==> src/rtl/clk_div_multi.sv <==
// Multi-channel integer clock divider with deferred, glitch-free ratio updates and ack pulses.
// Optional macro CLK_DIV_SYNC_EN adds i_sync to phase-align all dividing channels.
module clk_div_multi #(
  parameter int NUM_CH    = 2,
  parameter int DIV_WIDTH = 8
) (
  input  logic                          CLK,
  input  logic                          RST,
`ifdef CLK_DIV_SYNC_EN
  input  logic                          i_sync,
`endif
  input  logic [NUM_CH-1:0]             i_clk_en,
  input  logic [NUM_CH*DIV_WIDTH-1:0]   i_div_ratio,
  output logic [NUM_CH-1:0]             o_div_clk,
  output logic [NUM_CH-1:0]             o_ratio_ack,
  output logic [NUM_CH-1:0]             o_busy,
  output logic [2*NUM_CH-1:0]           o_dbg_state
);

  typedef enum logic [1:0] {
    ST_IDLE   = 2'd0,
    ST_BYPASS = 2'd1,
    ST_DIVIDE = 2'd2
  } state_t;

  logic sync;
`ifdef CLK_DIV_SYNC_EN
  assign sync = i_sync;
`else
  assign sync = 1'b0;
`endif

  for (genvar ch = 0; ch < NUM_CH; ch++) begin : g_ch
    state_t               state_q, state_d;
    logic [DIV_WIDTH-1:0] cnt_q, cnt_d;
    logic [DIV_WIDTH-1:0] act_q, act_d;
    logic                 out_q, out_d;
    logic                 ack_q, ack_d;
    logic [DIV_WIDTH-1:0] ratio;
    logic [DIV_WIDTH-1:0] cnt_inc;
    logic [DIV_WIDTH-1:0] half;
    logic                 ratio_div;
    logic                 wrap;
    logic                 en;

    assign ratio     = i_div_ratio[ch*DIV_WIDTH +: DIV_WIDTH];
    assign en        = i_clk_en[ch];
    assign cnt_inc   = cnt_q + DIV_WIDTH'(1);
    assign half      = act_q >> 1;
    assign ratio_div = |ratio[DIV_WIDTH-1:1];
    // Sync behaves exactly like a natural period end so pending changes land there too.
    assign wrap      = (cnt_q == act_q - DIV_WIDTH'(1)) || sync;

    always_ff @(posedge CLK or negedge RST) begin
      if (!RST) begin
        state_q <= ST_IDLE;
        cnt_q   <= '0;
        act_q   <= '0;
        out_q   <= 1'b0;
        ack_q   <= 1'b0;
      end else begin
        state_q <= state_d;
        cnt_q   <= cnt_d;
        act_q   <= act_d;
        out_q   <= out_d;
        ack_q   <= ack_d;
      end
    end

    always_comb begin
      state_d = state_q;
      cnt_d   = cnt_q;
      act_d   = act_q;
      out_d   = out_q;
      ack_d   = 1'b0;
      case (state_q)
        ST_IDLE: begin
          cnt_d = '0;
          out_d = 1'b0;
          if (en) begin
            act_d = ratio;
            ack_d = 1'b1;
            if (ratio_div) begin
              state_d = ST_DIVIDE;
              out_d   = 1'b1;
            end else begin
              state_d = ST_BYPASS;
            end
          end
        end
        ST_BYPASS: begin
          if (!en) begin
            state_d = ST_IDLE;
          end else if (ratio != act_q) begin
            act_d = ratio;
            ack_d = 1'b1;
            if (ratio_div) begin
              state_d = ST_DIVIDE;
              cnt_d   = '0;
              out_d   = 1'b1;
            end
          end
        end
        ST_DIVIDE: begin
          if (wrap) begin
            cnt_d = '0;
            out_d = 1'b1;
            // Disable takes priority over a ratio change arriving at the same wrap.
            if (!en) begin
              state_d = ST_IDLE;
              out_d   = 1'b0;
            end else if (ratio != act_q) begin
              act_d = ratio;
              ack_d = 1'b1;
              if (!ratio_div) begin
                state_d = ST_BYPASS;
                out_d   = 1'b0;
              end
            end
          end else begin
            cnt_d = cnt_inc;
            out_d = (cnt_inc < half);
          end
        end
        default: begin
          state_d = ST_IDLE;
          cnt_d   = '0;
          out_d   = 1'b0;
        end
      endcase
    end

    // Only the bypass path is combinational; out_q is always 0 outside DIVIDE.
    assign o_div_clk[ch]           = out_q | (CLK & (state_q == ST_BYPASS));
    assign o_ratio_ack[ch]         = ack_q;
    assign o_busy[ch]              = (state_q == ST_DIVIDE);
    assign o_dbg_state[2*ch +: 2]  = state_q;
  end

endmodule

==> config.mk <==
export PLATFORM = asap7
export DESIGN_NAME = clk_div_multi
export DESIGN_NICKNAME = d
export VERILOG_FILES = /design/src/rtl/clk_div_multi.sv
export SDC_FILE = /design/constraint.sdc
export NUM_CORES = 1
export LEC_CHECK = 0
export BUFFER_PORTS_ARGS = -buffer_cell BUFx2_ASAP7_75t_R
export CAP_MARGIN = 40
export CORE_AREA = 1.2 1.2 9.7 12
export CORNER = BC
export CTS_CLUSTER_SIZE = 30
export DETAILED_ROUTE_END_ITERATION = 12
export DIE_AREA = 0 0 10.9 13.2
export GPL_TIMING_DRIVEN = 1
export PLACE_DENSITY = 0.77
export RECOVER_POWER = 25
export SKIP_LAST_GASP = 1
export SYNTH_ARGS = -nofsm -noshare
export SYNTH_HDL_FRONTEND = slang
export SYNTH_SLANG_ARGS = --single-unit
==> constraint.sdc <==
# times in ps, capacitances in fF
create_clock -name CLK -period 249 [get_ports CLK]
set_clock_uncertainty 20 [all_clocks]
set_input_delay 0 -clock CLK [delete_from_list [all_inputs] [get_ports CLK]]
set_output_delay 0 -clock CLK [all_outputs]
set_load 3 [all_outputs]
Word level (Yosys, flattened, before mapping)
Index checks and enable logic that the tools add are counted.

Register bits: 40. Input port bits: 20. Output and inout port bits: 10. Logic and storage cells: 126.

$add $sub $neg: 4. Magnitude comparators: 2. Equality and inequality tests: 26. Muxes and demuxes: 68. Bitwise gates (word level): 4. Reductions and logical operators: 12.

Operators by type and width (count): 8-bit two-way mux (16); 8-bit case mux with 3 select lines (2); 2-bit two-way mux (18); 8-bit case mux with 2 select lines (2); 1-bit two-way mux (24); 3-bit inequality test, second input constant (6); 8-bit by 1-bit adder with 8-bit output, second input constant (2); 8-bit equality test (2); 8-bit by 7-bit < comparator with 1-bit output (2); 2-bit inequality test, second input constant (8); 8-bit inequality test (2); 8-bit by 1-bit subtractor with 8-bit output, second input constant (2); 7-bit OR reduction (2); 1-bit case mux with 3 select lines (4); 2-bit case mux with 3 select lines (2); 3-bit AND reduction (4); 6-bit AND reduction (2); 3-bit by 2-bit inequality test with 1-bit output, second input constant (2); 3-bit nonzero test (2); 2-bit by 1-bit equality test with 1-bit output, second input constant (2); 2-bit equality test, second input constant (2); 2-bit zero test (2); 2-bit by 1-bit inequality test with 1-bit output, second input constant (2); 1-bit AND (2); 1-bit OR (2).

Longest topological paths before layout
Gate-level depths: netlist (run 1).

Depth after elaboration: 6. Mapped depth: 9. Mapped depth without buffers: 7.

==> results of run 1 <==
-- critical path, delay by kind of cell, from the launching register on --
family	cells	cell delay, ps
buf+inv	1	19
flops	1	60
xor+xnor	1	26
simple gates	3	66
compound gates	3	58
-- sequential cells by signal, summed over array words and instances (netlist names) --
name          count
g_ch.cnt_q       16
g_ch.ack_q        2
g_ch.out_q        2
g_ch.act_q       16
g_ch.state_q      4
-- area by class of cell --
class / instances / area (um2)
Sequential cell: 40 / 15.2
Clock buffer: 11 / 0.802
Multi-Input combinational cell: 258 / 30.3
Fill cell: 392 / 21.1
Tie cell: 40 / 1.75
Timing Repair Buffer: 191 / 15.3
Tap cell: 78 / 2.27
Inverter: 43 / 1.90
Clock inverter: 2 / 0.146
-- what timing repair did --
item | in CTS | in global routing
setup endpoints to repair | 34 | 38
hold buffers | 105 | 0
setup buffers | 9 | 2
gates resized for setup | 10 | 8
cloned | 5 | 0
pin swaps | 27 | 23
endpoints found under the hold margin | 80 | 0
-- how the worst max path moves through the flow --
stage	startpoint	to	slack [ps]	depth (start not counted)
floorplan	g_ch[1].act_q[2]	g_ch[1].act_q[7]	-21	9
global placement	g_ch[1].act_q[1]	g_ch[1].state_q[0]	-6	8
detailed placement	g_ch[1].act_q[1]	g_ch[1].act_q[1]	-8	7
CTS	g_ch[0].act_q[2]	g_ch[0].cnt_q[6]	-4	8
global route	g_ch[0].act_q[1]	g_ch[0].act_q[1]	-16	8
finish	g_ch[0].act_q[1]	g_ch[0].act_q[1]	-14	8
-- cell families (layout without fill, tap and decap cells) --
group,count (synthesis),after routing,synth area share
AO/OA/AOI/OAI,90,94,0.205
adder cells (fa/ha/maj),7,7,0.0192
buffers and inverters,69,247,0.0895
other,1,40,0.000916
flip-flops,40,40,0.318
AND/OR/NAND/NOR,113,114,0.224
XOR/XNOR,43,43,0.144
-- power by group through the flow --
stage / logic (mW) / clock network, mW / registers [mW]
global placement: 1.36 / 0.0150 / 0.455
floorplan: 1.18 / 0.00950 / 0.428
finish: 1.55 / 0.160 / 0.451
detailed placement: 1.37 / 0.0150 / 0.458
global route: 1.60 / 0.172 / 0.458
CTS: 1.49 / 0.164 / 0.450
-- synthesized netlist by cell type --
library cell / number
AO31x2: 1
OR3x1: 12
AO21x2: 8
AO22x1: 2
OR4x1: 9
OR2x2: 2
XNOR2x2: 26
OAI22x1: 5
AND4x2: 2
AND4x1: 4
INVx1: 43
AOI21x1: 3
XOR2x2: 17
OR2x4: 1
NAND3x1: 4
BUFx6f: 3
AO222x2: 1
AO21x1: 31
NOR2x1: 24
AND3x1: 21
AO32x1: 6
AO221x1: 4
DFFASRHQNx1: 40
OAI21x1: 9
NOR3x1: 1
OR5x2: 1
BUFx12f: 1
OA21x2: 12
AND2x2: 11
TIEHIx1: 1
AND5x1: 4
MAJx2: 7
BUFx3: 6
OA211x2: 8
BUFx2: 16
NAND2x1: 17
-- per-stage QoR --
step / setup TNS, ps / hold WS [ps] / power [mW] / util
4_1_cts: -53.9 / 0.857 / 2.11 / 0.754
6_report: -195 / 3.89 / 2.16 / 0.762
3_3_place_gp: -69.7 / -1.73 / 1.83 / 0.634
2_1_floorplan: -95.3 / -36.9 / 1.62 / -
3_5_place_dp: -115 / -1.58 / 1.84 / 0.634
5_1_grt: -305 / 2.38 / 2.23 / 0.762
-- routing by layer --
metal,wire [um],global-route usage
M2,365,0.183
M3,765,0.273
M4,92,0.0247
M5,60,0.0451
M6,0,0
M7,0,0
==> run metrics, run 1 <==
starting density of the core=0.538; Post-DP Area=56.2 um2; Worst Hold Path Cells=7; Comb pwr share=0.717; Final Cycle Share=1.05; Routability Congestion=0.559; violated checks=negative setup slack; WL/cell=1.94 um; status=complete, but fails checks; clock group share of total power=0.074; Setup-failing EPs final=33; initial DRC count=128; Register-to-Register Path Depth=8; worst endpoint required time=272 ps; pwr dens=32,000 nW/um2; commonest non-fill, non-tap cell in the layout=BUFx2; synth unique cells=36; Worst setup SP type=register; cell leakage power=41.1 nW; Max Cap Viol=0; Clk Latency, worst-skew pair=53 ps; Die X=10.9 um; total track usage=0.110; Core Box Area=88.7 um2; most area-hungry cell type in the Yosys netlist=DFFASRHQNx1; grt total ovfl=0; dpl cells=531; TritonCTS clock tree=done; share of layout cells above drive strength 1=0.544; RSZ-0062 raised after global routing=yes; pre-CTS setup slack=-7.85 ps; clk slew on worst S/H paths=28 ps; crit-path cells=BUFx3, XNOR2x2, AO21x1, AND5x2, NAND3x1, OAI21x1, NAND2x1, AO21x1; RR Endpoint=g_ch[0].act_q[1]; critical path's slowest cell=DFFASRHQNx1; power share of the sequential group=0.209; area share of the largest cell type after synthesis=0.318; CP Capture Type=register; R2R setup slack=-14 ps; port bufs=29; commonest non-fill, non-tap cells in the layout=BUFx2 (143), BUFx3 (51), INVx1 (42), DFFASRHQNx1 (40), TIEHIx1 (40); Layout area overhead=41.6%; router iterations before antenna repair=4; # diodes=0; Crit Path Class=register to register; drt total wl=1280 um; HP Start=i_clk_en[0]; CP most frequent cell=AO21x1; first-pass GRT wire length=2040 um; synthesized area per cell=0.132 um2; num ports=30; net switching power=0.877 mW; Crit path arrival time=285 ps; DR vias=4,321; die area=144 um2; worst vdd ir=8990 uV; Die Height=13.2 um; P_int=1.29 mW; DR DRC count=0; hpwl dp=748 um; Syn. warnings=1; largest net degree at the start of global routing=41; slew margin rel.=0.585; Routed Antenna Nets=0; FF-to-FF Start=g_ch[0].act_q[1]; Hold Path Class=input pin to register; Sw Ratio=0.405; Final Hold Fails=0; Period minus WS final=263 ps; fin worst setup slack=-13.6 ps; f_max=3810 MHz; Gate Count Post-Synth=363; Worst Path Max Fanout=6; register area share after synthesis=0.318; vias in the first global route=4,238; WHS Endpoint=g_ch[0].state_q[0]; Least-Margin Pin Slew=133 ps; Crit path largest cell delay=60 ps; Area contributors post-synth=DFFASRHQNx1 (32%), XNOR2x2 (8.7%), XOR2x2 (5.7%); mapped cell area=47.7 um2; Finished Layout Cells=663; Layout Nets=605; Site Rows=39; average vias per placed instance=6.52; Yosys reg bits=40; final slew viol count=0; post-route cell area=67.6 um2
Power figures use the tool's default switching activity.
==> run 2: changes to the inputs <==
--- a/config.mk
+++ b/config.mk
@@ -5,15 +5,16 @@
 export SDC_FILE = /design/constraint.sdc
 export NUM_CORES = 1
 export LEC_CHECK = 0
+export ABC_AREA = 1
 export BUFFER_PORTS_ARGS = -buffer_cell BUFx2_ASAP7_75t_R
 export CAP_MARGIN = 40
-export CORE_AREA = 1.2 1.2 9.7 12
+export CORE_AREA = 1.2 1.2 10.3 12.7
 export CORNER = BC
 export CTS_CLUSTER_SIZE = 30
 export DETAILED_ROUTE_END_ITERATION = 12
-export DIE_AREA = 0 0 10.9 13.2
+export DIE_AREA = 0 0 11.5 13.9
 export GPL_TIMING_DRIVEN = 1
-export PLACE_DENSITY = 0.77
+export PLACE_DENSITY = 0.78
 export RECOVER_POWER = 25
 export SKIP_LAST_GASP = 1
 export SYNTH_ARGS = -nofsm -noshare
==> run 2 against run 1 <==
- the run ends with negative hold slack, negative setup slack unresolved
- sequential share of layout area decreased by 2.7 points
- area after synthesis increased by 16%
- wire length increased by 3.8%
- sequential power decreased by 5.3%
- hold slack got worse by 6.0 ps
- count of clock-buffer cells in the layout increased by 1
- final area increased by 14%
- critical path type unchanged
==> run metrics, run 2 <==
total power=2.32 mW; Worst setup SP type=register; Site Rows=42; status=complete, but fails checks; dpl cells=609; hpwl dp=826 um; vias in the first global route=4,448; synth unique cells=33; pre-CTS setup slack=-5.19 ps; Period minus WS final=262 ps; num ports=30; most area-hungry cell type in the Yosys netlist=DFFASRHQNx1; port bufs=29; WL/cell=1.76 um; Crit path arrival time=288 ps; Routability Congestion=0.560; Final Hold Fails=5; Gate Count Post-Synth=433; die area=160 um2; share of layout cells above drive strength 1=0.456; register area share after synthesis=0.273; fin worst setup slack=-12.7 ps; first-pass GRT wire length=2030 um; cell leakage power=45.4 nW; Post-synth top cells=NAND2x1 (70), INVx1 (55), OAI21x1 (43); Core Box Area=102 um2; post-route cell area=76.8 um2; worst endpoint required time=275 ps; router iterations before antenna repair=4; TritonCTS clock tree=done; Post-DP Area=64.3 um2; Clk Latency, worst-skew pair=59 ps; share of flip-flops with an asynchronous set or reset=1.00; area share of the largest cell type after synthesis=0.273; commonest non-fill, non-tap cells in the layout=BUFx2 (147), NAND2x1 (64), INVx1 (55), BUFx3 (46), OAI21x1 (43); Die X=11.5 um; commonest non-fill, non-tap cell in the layout=BUFx2; R2R setup slack=-13 ps; Yosys reg bits=40; initial DRC count=61; top-count cell post-synth=NAND2x1; Hold Path Class=input pin to asynchronous set/reset pin; Layout Nets=692; largest net degree at the start of global routing=41; Crit Path Class=register to register; worst vdd ir=12,600 uV; Routed Antenna Nets=0; drt total wl=1330 um; synthesized area per cell=0.128 um2; hold slack=-2.14 ps; filler instances=477; # diodes=0; f_max=3820 MHz; Worst Path Max Fanout=6; Least-Margin Pin Slew=139 ps; final slew viol count=0; largest registers=g_ch.act_q (16), g_ch.cnt_q (16), g_ch.state_q (4); Area contributors post-synth=DFFASRHQNx1 (27%), NAND2x1 (11%), XOR2x2 (10%); setup TNS=-102 ps; average vias per placed instance=5.96; grt total ovfl=0; mapped cell area=55.6 um2; clk slew on worst S/H paths=19 ps; total track usage=0.0977; RSZ-0062 raised after global routing=yes; DR vias=4,509; starting density of the core=0.543; Die Height=13.9 um; slew margin rel.=0.564; violated checks=negative hold slack, negative setup slack; Max Cap Viol=0; Final Cycle Share=1.05; Layout area overhead=38.2%; pwr dens=30,300 nW/um2; DR DRC count=0; Finished Layout Cells=757; CP Capture Type=register; ys flop type=DFFASRHQNx1; Syn. warnings=1; Setup-failing EPs final=17
-- run 2: changes by cell type in the layout (fill, tap and decap cells not counted), sizes merged, moves of 9 or more --
| cell | change |
|---|---|
| OR3 | -9 |
| AO21 | -24 |
| OAI21 | +33 |
| NOR2 | +23 |
| NAND2 | +56 |
| AOI21 | +20 |
| INV | +15 |
| XNOR2 | -19 |
| XOR2 | +20 |
| OA21 | -9 |
| BUF | +14 |
| AND3 | -15 |
-- run 2: final cells by class --
class                      count  area [um2]  share of cell area
tap                           84        2.45              0.0319
timing repair buffer         204        16.6               0.216
clock inverter                 2       0.160             0.00209
sequential                    40        15.2               0.197
multi-input combinational    317        36.8               0.479
clock buffer                  12        1.30              0.0169
inverter                      58        2.60              0.0338
tie                           40        1.75              0.0228
-- run 2: per-layer routing --
metal | vias up | global-route usage | wire (um)
M7 | - | 0 | 0
M6 | 0 | 0 | 0
M5 | 0 | 0.0326 | 50
M4 | 47 | 0.0210 | 71
M3 | 200 | 0.244 | 813
M2 | 2450 | 0.169 | 397
M1 | 1812 | - | -
-- run 2: per-stage QoR --
| step | hold slack (ps) | utilization |
|---|---|---|
| global placement | -2.40 | 0.628 |
| finish | -2.14 | 0.751 |
| global route | 5.16 | 0.751 |
| detailed placement | -2.08 | 0.628 |
| floorplan | -36.9 | - |
| CTS | 0.923 | 0.730 |
-- run 2: power breakdown --
group          switching, mW  internal (mW)  leakage, nW
Clock                  0.110          0.128         1.20
Combinational          0.875          0.784         39.8
Sequential            0.0998          0.327         4.39
-- run 2: path summary, 6_finish.rpt --
kind                                        from          endpoint  cells past startpoint
worst max-delay path            g_ch[0].act_q[1]  g_ch[0].act_q[6]                     11
worst max register to register  g_ch[0].act_q[1]  g_ch[0].act_q[6]                     11
max in group asynchronous                    RST  g_ch[1].act_q[1]                      7
worst min register to register  g_ch[0].cnt_q[3]  g_ch[0].cnt_q[3]                      1
min in group CLK                 i_div_ratio[10]  g_ch[1].act_q[2]                      9
worst min-delay path                         RST  g_ch[1].act_q[2]                      6
-- run 2: logic make-up after synthesis --
logic type | synth area share
flip-flops | 0.273
other | 0.000787
buffers and inverters | 0.0787
adder cells (fa/ha/maj) | 0.00236
AO/OA/AOI/OAI | 0.210
AND/OR/NAND/NOR | 0.308
XOR/XNOR | 0.127
-- run 2: critical path: stages, from the launching register on --
cell,delay (ps)
DFFASRHQNx1,51
NAND2x2,17
NOR2x2,15
XOR2x2,27
XOR2x2,21
NAND2x1,12
NOR3x1,12
AOI21x1,17
BUFx6f,19
BUFx12f,14
OAI21x1,8
NAND2x1,12
-- run 2: repair_timing --
item	in CTS	in global routing
endpoints found under the hold margin	73	0
hold buffers	117	0
setup endpoints to repair	28	36
pin swaps	2	33
cloned	0	3
resized for setup	0	15
setup buffers	5	12
